### src/rtl/mem_port_arbiter.sv
// Arbitrates instruction-fetch and load/store requesters onto one shared memory port (load/store wins ties).
// Optional wait-state timeout abort is compiled in when MEM_ARB_TIMEOUT_EN is defined.
module mem_port_arbiter #(
   parameter int TIMEOUT_CYCLES = 15
) (
   input  logic        clk,
   input  logic        rst,
   input  logic        if_req,
   input  logic [15:0] if_addr,
   output logic        if_ack,
   output logic [31:0] if_rdata,
   input  logic        ls_req,
   input  logic        ls_we,
   input  logic [15:0] ls_addr,
   input  logic [31:0] ls_wdata,
   output logic        ls_ack,
   output logic [31:0] ls_rdata,
   output logic        mem_req,
   output logic        mem_we,
   output logic [15:0] mem_addr,
   output logic [31:0] mem_wdata,
   input  logic [31:0] mem_rdata,
   input  logic        mem_ready,
   output logic        busy,
   output logic        err
);

   typedef enum logic [1:0] {
      IDLE    = 2'd0,
      IF_WAIT = 2'd1,
      LS_WAIT = 2'd2
   } state_t;

   if ((TIMEOUT_CYCLES < 1) || (TIMEOUT_CYCLES > 255)) begin : g_bad_timeout
      $error("mem_port_arbiter: TIMEOUT_CYCLES must be within 1..255");
   end

   state_t      state_r, state_s;
   logic        mem_req_r, mem_req_s;
   logic        mem_we_r, mem_we_s;
   logic [15:0] mem_addr_r, mem_addr_s;
   logic [31:0] mem_wdata_r, mem_wdata_s;
   logic        if_ack_r, if_ack_s;
   logic        ls_ack_r, ls_ack_s;
   logic [31:0] if_rdata_r, if_rdata_s;
   logic [31:0] ls_rdata_r, ls_rdata_s;
   logic        busy_r, busy_s;
   logic        if_elig_s, ls_elig_s;

`ifdef MEM_ARB_TIMEOUT_EN
   localparam logic [7:0] TIMEOUT_LIMIT = 8'(TIMEOUT_CYCLES - 1);
   logic [7:0]  cnt_r, cnt_s;
   logic        err_r, err_s;
`endif

   // A requester whose ack is still high is holding a finished request and must not be re-granted.
   assign if_elig_s = if_req & ~if_ack_r;
   assign ls_elig_s = ls_req & ~ls_ack_r;

   // Next-state and next-output logic for the arbitration FSM.
   always_comb begin
      state_s     = state_r;
      mem_req_s   = mem_req_r;
      mem_we_s    = mem_we_r;
      mem_addr_s  = mem_addr_r;
      mem_wdata_s = mem_wdata_r;
      if_ack_s    = 1'b0;
      ls_ack_s    = 1'b0;
      if_rdata_s  = if_rdata_r;
      ls_rdata_s  = ls_rdata_r;
`ifdef MEM_ARB_TIMEOUT_EN
      cnt_s       = cnt_r;
      err_s       = 1'b0;
`endif
      case (state_r)
         IDLE: begin
            if (ls_elig_s) begin
               state_s     = LS_WAIT;
               mem_req_s   = 1'b1;
               mem_we_s    = ls_we;
               mem_addr_s  = ls_addr;
               mem_wdata_s = ls_wdata;
`ifdef MEM_ARB_TIMEOUT_EN
               cnt_s       = 8'd0;
`endif
            end else if (if_elig_s) begin
               state_s     = IF_WAIT;
               mem_req_s   = 1'b1;
               mem_we_s    = 1'b0;
               mem_addr_s  = if_addr;
               mem_wdata_s = 32'h0000_0000;
`ifdef MEM_ARB_TIMEOUT_EN
               cnt_s       = 8'd0;
`endif
            end else begin
               state_s = IDLE;
            end
         end
         IF_WAIT, LS_WAIT: begin
            if (mem_ready) begin
               state_s   = IDLE;
               mem_req_s = 1'b0;
               if (state_r == IF_WAIT) begin
                  if_ack_s   = 1'b1;
                  if_rdata_s = mem_rdata;
               end else begin
                  ls_ack_s = 1'b1;
                  // Stores complete without disturbing the last load value.
                  if (!mem_we_r) begin
                     ls_rdata_s = mem_rdata;
                  end else begin
                     ls_rdata_s = ls_rdata_r;
                  end
               end
            end
`ifdef MEM_ARB_TIMEOUT_EN
            else if (cnt_r == TIMEOUT_LIMIT) begin
               state_s   = IDLE;
               mem_req_s = 1'b0;
               err_s     = 1'b1;
               if (state_r == IF_WAIT) begin
                  if_ack_s   = 1'b1;
                  if_rdata_s = 32'h0000_0000;
               end else begin
                  ls_ack_s   = 1'b1;
                  ls_rdata_s = 32'h0000_0000;
               end
            end else begin
               cnt_s = cnt_r + 8'd1;
            end
`else
            else begin
               state_s = state_r;
            end
`endif
         end
         default: begin
            state_s   = IDLE;
            mem_req_s = 1'b0;
         end
      endcase
      busy_s = (state_s != IDLE);
   end

   // State and registered-output update; reset abandons any transaction silently.
   always_ff @(posedge clk) begin
      if (rst) begin
         state_r     <= IDLE;
         mem_req_r   <= 1'b0;
         mem_we_r    <= 1'b0;
         mem_addr_r  <= 16'h0000;
         mem_wdata_r <= 32'h0000_0000;
         if_ack_r    <= 1'b0;
         ls_ack_r    <= 1'b0;
         if_rdata_r  <= 32'h0000_0000;
         ls_rdata_r  <= 32'h0000_0000;
         busy_r      <= 1'b0;
`ifdef MEM_ARB_TIMEOUT_EN
         cnt_r       <= 8'd0;
         err_r       <= 1'b0;
`endif
      end else begin
         state_r     <= state_s;
         mem_req_r   <= mem_req_s;
         mem_we_r    <= mem_we_s;
         mem_addr_r  <= mem_addr_s;
         mem_wdata_r <= mem_wdata_s;
         if_ack_r    <= if_ack_s;
         ls_ack_r    <= ls_ack_s;
         if_rdata_r  <= if_rdata_s;
         ls_rdata_r  <= ls_rdata_s;
         busy_r      <= busy_s;
`ifdef MEM_ARB_TIMEOUT_EN
         cnt_r       <= cnt_s;
         err_r       <= err_s;
`endif
      end
   end

   assign mem_req   = mem_req_r;
   assign mem_we    = mem_we_r;
   assign mem_addr  = mem_addr_r;
   assign mem_wdata = mem_wdata_r;
   assign if_ack    = if_ack_r;
   assign ls_ack    = ls_ack_r;
   assign if_rdata  = if_rdata_r;
   assign ls_rdata  = ls_rdata_r;
   assign busy      = busy_r;
`ifdef MEM_ARB_TIMEOUT_EN
   assign err       = err_r;
`else
   assign err       = 1'b0;
`endif

endmodule

### config.mk
export PLATFORM = asap7
export DESIGN_NAME = mem_port_arbiter
export DESIGN_NICKNAME = d
export VERILOG_FILES = /design/src/rtl/mem_port_arbiter.sv
export SDC_FILE = /design/constraint.sdc
export NUM_CORES = 1
export LEC_CHECK = 0
export ABC_AREA = 1
export BUFFER_PORTS_ARGS = -buffer_cell BUFx2_ASAP7_75t_R
export CAP_MARGIN = 30
export CORE_MARGIN = 1.5
export CORE_UTILIZATION = 30
export CORNER = BC
export DETAILED_ROUTE_END_ITERATION = 7
export PLACE_DENSITY_LB_ADDON = 0.15
export SYNTH_ARGS = -nofsm -noshare
export SYNTH_HDL_FRONTEND = slang
export SYNTH_SLANG_ARGS = --single-unit
### constraint.sdc
# times in ps, capacitances in fF
create_clock -name clk -period 202 [get_ports clk]
set_clock_uncertainty 5 [all_clocks]
set_input_delay 0 -clock clk [delete_from_list [all_inputs] [get_ports clk]]
set_output_delay 0 -clock clk [all_outputs]
set_load 5 [all_outputs]
==> summary.txt, run 1 <==
Setup path
  – Top delay family on crit path: simple AND/OR/NAND/NOR gates
  – WP data required: 252 ps
  – Crit Path Class: register to register
  – Slowest-stage cell, CP: DFFHQNx1
  – WP buf/inv: 3
  – Largest fanout on the critical path: 9
  – CP cell instances: NAND2x1 > NOR2x2 > BUFx3 > NAND2x1 > BUFx2 > AOI21x1 > BUFx2
  – CP endpoint kind: register
  – Maximum single-stage delay on the critical path: 47 ps
  – Worst setup SP type: register
  – Critical path data arrival time: 247 ps

Logic synthesis
  – Number of library cell types mapped by synthesis: 20
  – Synth Instances: 630
  – Area leader, netlist: DFFHQNx1
  – Seq cells post-synth: 119
  – Count leader, synth: INVx1
  – Post-synth top area share: 43.5%
  – Post-synth ARST share: 0%
  – Synthesized area per cell: 0.126 sq um
  – Cell Area, Synth: 79.7 sq um
  – Synth warn: 1
  – Dominant synthesized flop cell: DFFHQNx1
  – Sequential area share after synthesis: 43.5%
  – Commonest cells in the netlist: 137 x INVx1, 119 x DFFHQNx1, 119 x NAND2x1
  – Syn Nets: 732
  – Ranking of synthesized cells by area: DFFHQNx1 44%, AOI21x1 17%, NAND2x1 13%, INVx1 7.5%, OAI21x1 7.2%

Placed design
  – Post-DP HPWL: 1490 microns
  – RD Place Congestion: 0.526
  – Placed Instances: 947
  – IO buf count: 218

Clocking
  – Sink Count: 119
  – CTS tree: built
  – Insertion delay to the later sink of the worst-skew pair: 63 ps
  – CTS root buffer: BUFx4
  – Clk pin slew, worst setup/hold paths: 12 ps
  – CTS Buf Count: 17
  – Longest Clk Path Bufs: 2
  – Number of H-tree levels: 4

GRT
  – Largest net degree at the start of global routing: 61
  – Number of global-route vias before repair: 6,625
  – Remaining global-route overflow: 0
  – First-pass GRT wire length: 3230 microns
  – GRT Overall Usage: 6.81%

Die
  – Die W: 19.3 microns
  – Row Count: 59
  – DIE HEIGHT: 19.3 microns
  – Total core area: 259 sq um
  – Die area: 372 sq um
  – Initial Util: 30.8%
  – I/O pin total: 220

STA
  – Min cycle time layout: 196 ps
  – RSZ-0062 raised after global routing: true
  – Final Hold Fails: 49
  – Tcrit/Tclk final: 97.2%
  – Setup violators final: 0
  – Max-slew violations: 0
  – Setup TNS: 0 ps
  – Max_slew headroom: 76.8%
  – Fin Hold WS: -35.1 ps
  – Worst Tran Pin Value: 74.3 ps
  – Fmax: 5.09 GHz

Route
  – M3 wire length: 1040 microns
  – Wire length on M2: 857 microns
  – Total length of routed wires: 2250 microns
  – 1st-iter DRT viols: 41
  – DRC viols: 0
  – DR WL M4: 231 microns
  – Vias per inst: 5.36
  – Avg WL per Cell: 1.59 microns
  – TritonRoute pass-1 iters: 4
  – DR vias: 7,589
  – Post-route ant nets: 0

Cells and area
  – Fillers: 1,389
  – Syn-to-layout area delta: 70.4%
  – # nets final: 1,388
  – Register Area: 34.7 sq um
  – Final non-filler cell total: 1,417
  – Area taken by multi-input logic gates: 34.7 sq um
  – Fraction of layout cells with a size suffix above 1: 57.9%
  – N_diodes: 0
  – Post-Route Utilization: 52.4%

Run status
  – Failing checks: hold timing
  – Status: finished with violations

Pwr
  – Leakage power total: 82.9 nW
  – Power Dens Cells: 20,800 nW/um^2
  – Max IR drop VDD: 0.00679 V

Job
  – Max-Cap Viols: 0

Worst hold path
  – Worst hold path class: input port to register
## cell families after synthesis
family	after synthesis	synth area share, %
buf+inv	179	13.0
simple gates	132	14.9
other cells	1	0.0549
compound gates	199	28.6
flops	119	43.5
## per-layer routing
layer,up-vias,GRT usage (%)
M1,3233,-
M2,3894,14.6
M3,334,12.4
M4,126,3.69
M5,2,3.00
M6,0,0
M7,-,0
## metrics by stage
step           area, sq um  hold slack, ps  total power [W]  setup WS, ps
2_1_floorplan         79.7           -4.99          0.00141          34.6
3_3_place_gp          97.6            13.1          0.00155          22.2
3_5_place_dp          97.6            13.1          0.00155          20.8
4_1_cts                118           -52.5          0.00273          3.49
5_1_grt                136           -37.0          0.00291         -1.17
6_report               136           -35.1          0.00283          5.62
## sequential cells by signal (all words and copies together) (netlist names)
name,flops
mem_req,1
busy,1
ls_ack,1
if_ack,1
ls_rdata,32
if_rdata,32
state_r,2
mem_wdata,32
mem_addr,16
mem_we,1
## placed cells by master, fill, tap and decap left out, drive strengths merged
cell       n
OA21      32
AOI21    117
AND3       1
TIELO      1
NOR2       7
NAND2    123
BUF      695
DFFHQN   119
CKINVDC    3
OAI21     49
AND2       1
INV      150
AOI22      1
## tightest hold or removal path, delay by kind of cell
family | cells | cell delay, ps
and+or+nand+nor | 2 | 18
AOI/OAI and AO/OA | 2 | 13
buffers and inverters | 1 | 11
## cell type report
type / instances / area share [%]
Timing Repair Buffer: 676 / 37.2
Sequential cell: 119 / 25.6
Multi-Input combinational cell: 331 / 25.5
Inverter: 140 / 4.61
Clock buffer: 19 / 3.12
Tap cell: 118 / 2.53
Clock inverter: 13 / 1.41
Tie cell: 1 / 0.0322
## worst paths after layout
check                     from  slack [ps]  cells after the start             to
setup / recovery    state_r[1]           6                      7  mem_wdata[31]
hold reg to reg   if_rdata[13]          32                      1   if_rdata[13]
hold / removal     if_addr[10]         -35                      5   mem_addr[10]
setup reg to reg    state_r[1]           6                      7  mem_wdata[31]
## where the power goes
part	total, W	internal [W]	switching, W	leakage (nW)
clock	0.00111	0.000646	0.000461	5.14
combinational	0.000718	0.000338	0.000380	58.3
sequential	0.00100	0.000972	0.0000288	19.5
total	0.00283	0.00196	0.000870	82.9
## timing repair
| action | 4_1_cts | 5_1_grt |
|---|---|---|
| setup endpoints to repair | 0 | 15 |
| hold buffers | 199 | 238 |
| setup buffers | 0 | 1 |
| gates resized for setup | 0 | 2 |
| endpoints found under the hold margin | 119 | 110 |
Note: power is estimated with default switching activity, not from simulation.
==> run 2: changes to the inputs <==
- ABC_AREA: 1 -> default
==> summary.txt, run 2 <==
Run status
  – Status: completed

Die
  – Die area: 364 sq um
  – Total core area: 255 sq um
  – Row Count: 59
  – I/O pin total: 220
  – DIE HEIGHT: 19.1 microns
  – Initial Util: 30.3%
  – Die W: 19.1 microns

Clocking
  – Sink Count: 119
  – Cts repair resizes: 0
  – Postcts setup bufs: 0
  – CTS Buf Count: 17
  – CTS root buffer: BUFx4
  – Longest Clk Path Bufs: 2
  – CTS tree: built
  – Insertion delay to the later sink of the worst-skew pair: 62 ps
  – Clk pin slew, worst setup/hold paths: 11 ps
  – Number of H-tree levels: 4

Route
  – TritonRoute pass-1 iters: 4
  – DR vias: 7,870
  – Total length of routed wires: 2530 microns
  – 1st-iter DRT viols: 177
  – Avg WL per Cell: 1.98 microns
  – Vias per inst: 6.15
  – DRC viols: 0
  – Post-route ant nets: 0

STA
  – RSZ-0062 raised after global routing: false
  – Tcrit/Tclk final: 96.5%
  – Setup TNS: 0 ps
  – Fmax: 5.13 GHz
  – Max_slew headroom: 53.7%
  – Final Hold Fails: 0
  – Max-slew violations: 0
  – Min cycle time layout: 195 ps
  – Setup violators final: 0
  – Worst Tran Pin Value: 148 ps

Cells and area
  – # nets final: 1,250
  – Post-Route Utilization: 49.6%
  – Fraction of layout cells with a size suffix above 1: 59.9%
  – Final Cell Area: 127 sq um
  – Fillers: 1,329
  – Most common cell after layout, fill and taps aside: BUFx2
  – Most frequent cells in the layout: 594 x BUFx2, 153 x INVx1, 119 x DFFHQNx1, 64 x AOI211x1, 34 x AND4x1
  – Syn-to-layout area delta: 63.7%
  – N_diodes: 0

Pwr
  – Power share of the combinational group: 22.1%
  – Max IR drop VDD: 0.00691 V
  – Sequential power share: 35.9%
  – Power Dens Cells: 22,100 nW/um^2
  – NetSw: 0.000754 W
  – Switching part of the total: 26.9%
  – Leakage power total: 73.3 nW
  – P_int: 0.00205 W
  – Clock power frac: 42.1%

Setup path
  – FF-to-FF Start: state_r[0]
  – WP data required: 250 ps
  – Worst setup SP type: register
  – Largest fanout on the critical path: 33
  – CP endpoint kind: register
  – Crit Path Class: register to register
  – CP Launch Point: state_r[0]
  – Critical path data arrival time: 242 ps

GRT
  – Largest net degree at the start of global routing: 68
  – First-pass GRT wire length: 3580 microns
  – Number of global-route vias before repair: 7,078
  – GRT Overall Usage: 7.64%
  – Remaining global-route overflow: 0

Logic synthesis
  – Xor-xnor portion of the synthesized cell area: 0%
  – Simple-Gate Fraction of Synth Area: 12.9%
  – Compound-gate portion of the synthesized area: 27.0%
  – Cell Area, Synth: 77.5 sq um
  – Largest family of logic cells by synthesized area: compound AO/OA/AOI/OAI gates
  – Count leader, synth: INVx1
  – Seq cells post-synth: 119
  – Post-synth top area share: 44.8%
  – Dominant synthesized flop cell: DFFHQNx1
  – Adder-cell share of the synthesized area: 0.169%
  – Area leader, netlist: DFFHQNx1
  – Commonest cells in the netlist: 153 x INVx1, 119 x DFFHQNx1, 64 x AOI211x1
  – Number of library cell types mapped by synthesis: 26
  – Synth Instances: 580
  – Ranking of synthesized cells by area: DFFHQNx1 45%, AOI211x1 14%, INVx1 8.6%, AO32x2 5.1%, AND5x1 4.8%
  – Synth warn: 1
  – Syn Nets: 682
  – Post-synth ARST share: 0%
  – Sequential area share after synthesis: 44.8%
  – Synthesized area per cell: 0.134 sq um

Worst hold path
  – Hold Startpoint: ls_we
  – Worst hold path class: input port to register

Placed design
  – Post-DP HPWL: 1600 microns
  – RD Place Congestion: 0.526
  – Placed Area: 93.6 sq um
  – IO buf count: 218

Job
  – Max-Cap Viols: 0
## run 2: per-layer routing
metal | global-route usage [%] | wire (microns)
M6 | 0 | 0
M5 | 3.18 | 152
M2 | 14.7 | 910
M7 | 0 | 0
M4 | 3.51 | 215
M3 | 15.8 | 1260
## run 2: final cells by class
type / instances / area, sq um / share of cell area [%]
repair buffers: 610 / 44.9 / 35.4
flip-flops and latches: 119 / 34.7 / 27.4
multi-input cells: 246 / 31.0 / 24.5
inverters: 153 / 6.69 / 5.28
clock buffers: 26 / 5.44 / 4.29
well taps: 118 / 3.44 / 2.71
clock inverters: 6 / 0.539 / 0.425
tie cells: 1 / 0.0437 / 0.0345
## run 2: path summary, 6_finish.rpt
| path | end | slack [ps] | depth (start not counted) |
|---|---|---|---|
| setup / recovery | mem_wdata[8] | 7 | 4 |
| setup reg to reg | mem_wdata[8] | 7 | 4 |
| hold / removal | mem_we | 2 | 6 |
| hold reg to reg | ls_rdata[0] | 35 | 1 |
## run 2: kinds of logic (layout without fill, tap and decap cells)
family	count (synthesis)	count (layout)
and+or+nand+nor	94	94
AOI/OAI and AO/OA	151	151
adders and majority gates	1	1
other	1	1
buffers and inverters	214	795
DFF	119	119
## run 2: repair_timing
item,4_1_cts,5_1_grt
endpoints found under the setup margin,0,14
hold buffers,183,191
endpoints found under the hold margin,119,117
## run 2: worst max-delay path, cell delays in order (launching register included)
cell      delay [ps]
DFFHQNx1          49
NAND2x1           26
OA21x2            48
AO32x2            36
BUFx2             14
## run 2: power by group through the flow
stage,Sequential (W),Combinational (W),Clock (W)
after CTS,0.00101,0.000539,0.00119
final,0.00101,0.000619,0.00118
after floorplan,0.00103,0.000327,0
after detailed placement,0.00103,0.000449,0
after global placement,0.00103,0.000447,0
after global routing,0.00101,0.000645,0.00122
## run 2: metrics by stage
step	hold WS [ps]	setup slack (ps)	instances	power (W)
detailed placement	12.2	20.6	873	0.00148
global route	0.193	0.0678	1279	0.00287
global placement	11.9	23.5	873	0.00148
floorplan	0.209	31.9	580	0.00135
CTS	-33.2	10.6	1088	0.00274
finish	2.22	7.03	1279	0.00280
==> run 3: changes to the inputs <==
- CORE_ASPECT_RATIO: default -> 2
==> summary.txt, run 3 (synthesized netlist as in run 2, its figures left out) <==
Run status
  – Status: completed

Setup path
  – Critical path data arrival time: 238 ps
  – Maximum single-stage delay on the critical path: 45 ps
  – Slowest-stage cell, CP: DFFHQNx1
  – Largest fanout on the critical path: 33
  – CP endpoint kind: register
  – Crit Path Class: register to register
  – WP data required: 247 ps
  – Worst setup SP type: register
  – CP cell instances: NAND2x1 > OA21x2 > AO32x2 > BUFx2

Pwr
  – Sequential power share: 32.3%
  – P_int: 0.00229 W
  – Max IR drop VDD: 0.00901 V
  – Clock power frac: 48.1%
  – Leakage power total: 74.5 nW
  – Switching part of the total: 26.8%
  – Power share of the combinational group: 19.7%
  – Power Dens Cells: 24,200 nW/um^2
  – NetSw: 0.000837 W

GRT
  – Largest net degree at the start of global routing: 66
  – First-pass GRT wire length: 3640 microns
  – Number of global-route vias before repair: 6,962
  – Remaining global-route overflow: 0
  – GRT Overall Usage: 7.69%

Route
  – DR WL M4: 292 microns
  – DRC viols: 0
  – Post-route ant nets: 0
  – M3 wire length: 1200 microns
  – Avg WL per Cell: 1.89 microns
  – Wire length on M2: 924 microns
  – Vias per inst: 5.88
  – Total length of routed wires: 2480 microns
  – 1st-iter DRT viols: 161
  – DR top layer: M5
  – DR vias: 7,714
  – TritonRoute pass-1 iters: 4

Die
  – Total core area: 254 sq um
  – DIE HEIGHT: 25.7 microns
  – Initial Util: 30.5%
  – I/O pin total: 220
  – Die W: 14.4 microns
  – Row Count: 83
  – Die area: 369 sq um

Worst hold path
  – Worst hold path class: input port to register

Cells and area
  – Register Area: 34.7 sq um
  – N_diodes: 0
  – Most common cell after layout, fill and taps aside: BUFx2
  – Fillers: 1,215
  – Syn-to-layout area delta: 66.5%
  – Most frequent cells in the layout: 577 x BUFx2, 153 x INVx1, 119 x DFFHQNx1, 64 x AOI211x1, 34 x AND4x1
  – # nets final: 1,236
  – Area taken by multi-input logic gates: 31.0 sq um
  – Final non-filler cell total: 1,313
  – Fraction of layout cells with a size suffix above 1: 59.5%

Clocking
  – CTS root buffer: BUFx8
  – Clk pin slew, worst setup/hold paths: 10 ps
  – Postcts setup bufs: 0
  – Sink Count: 119
  – Insertion delay to the later sink of the worst-skew pair: 60 ps
  – Longest Clk Path Bufs: 2
  – CTS tree: built
  – CTS Buf Count: 17
  – Cts repair resizes: 0
  – Number of H-tree levels: 4

Job
  – Max-Cap Viols: 0

STA
  – Setup violators final: 0
  – Min cycle time layout: 194 ps
  – RSZ-0062 raised after global routing: false
  – Tcrit/Tclk final: 95.8%
  – Final Hold Fails: 0
  – Setup TNS: 0 ps
  – Post-route setup slack: 8.46 ps
  – Max-slew violations: 0
  – Fmax: 5.17 GHz
  – Worst Tran Pin Value: 163 ps
  – Max_slew headroom: 49.0%

Placed design
  – Post-DP HPWL: 1670 microns
  – IO buf count: 218
  – Pre-CTS setup slack: 26.2 ps
  – RD Place Congestion: 0.559
  – Placed Instances: 922
-- run 3: per-stage QoR --
step / cell area (sq um) / hold WS, ps / power [W] / util, %
2_1_floorplan: 77.5 / 0.209 / 0.00135 / -
3_3_place_gp: 95.0 / 13.6 / 0.00148 / 37.4
3_5_place_dp: 95.0 / 13.4 / 0.00148 / 37.4
4_1_cts: 117 / -31.0 / 0.00307 / 46.0
5_1_grt: 129 / -0.109 / 0.00320 / 50.8
6_report: 129 / 0.240 / 0.00312 / 50.8
-- run 3: per-layer routing --
layer	vias up	global-route usage (%)
M1	3129	-
M2	4041	15.4
M3	469	15.1
M4	75	4.80
M5	0	2.33
M6	0	0
M7	-	0
-- run 3: timing repair --
item                       4_1_cts  5_1_grt
hold endpoints to repair       119      106
setup endpoints to repair        0        0
hold buffers                   193      166
-- run 3: area by class of cell --
class                           count  area share (%)
Clock inverter                      9           0.701
Inverter                          153            5.19
Sequential cell                   119            26.9
Tap cell                          166            3.75
Multi-Input combinational cell    246            24.1
Tie cell                            1          0.0339
Timing Repair Buffer              596            34.0
Clock buffer                       23            5.33
-- run 3: critical path, delay by kind of cell (launching register included) --
family	cells	cell delay, ps
compound gates	2	80
buf+inv	1	14
flops	1	45
simple gates	1	24
-- run 3: path summary, 6_finish.rpt --
| kind | startpoint | endpoint | slack [ps] | cells past startpoint |
|---|---|---|---|---|
| setup / recovery | state_r[1] | mem_wdata[22] | 8 | 4 |
| hold / removal | mem_rdata[6] | ls_rdata[6] | 0.2 | 6 |
| setup reg to reg | state_r[1] | mem_wdata[22] | 8 | 4 |
| hold reg to reg | if_rdata[8] | if_rdata[8] | 35 | 1 |
-- run 3: power groups by stage --
stage	clock, W	sequential [W]	combinational [W]
after floorplan	0	0.00103	0.000327
after global placement	0	0.00103	0.000449
after detailed placement	0	0.00103	0.000450
after CTS	0.00152	0.00101	0.000544
after global routing	0.00155	0.00101	0.000641
final	0.00150	0.00101	0.000614
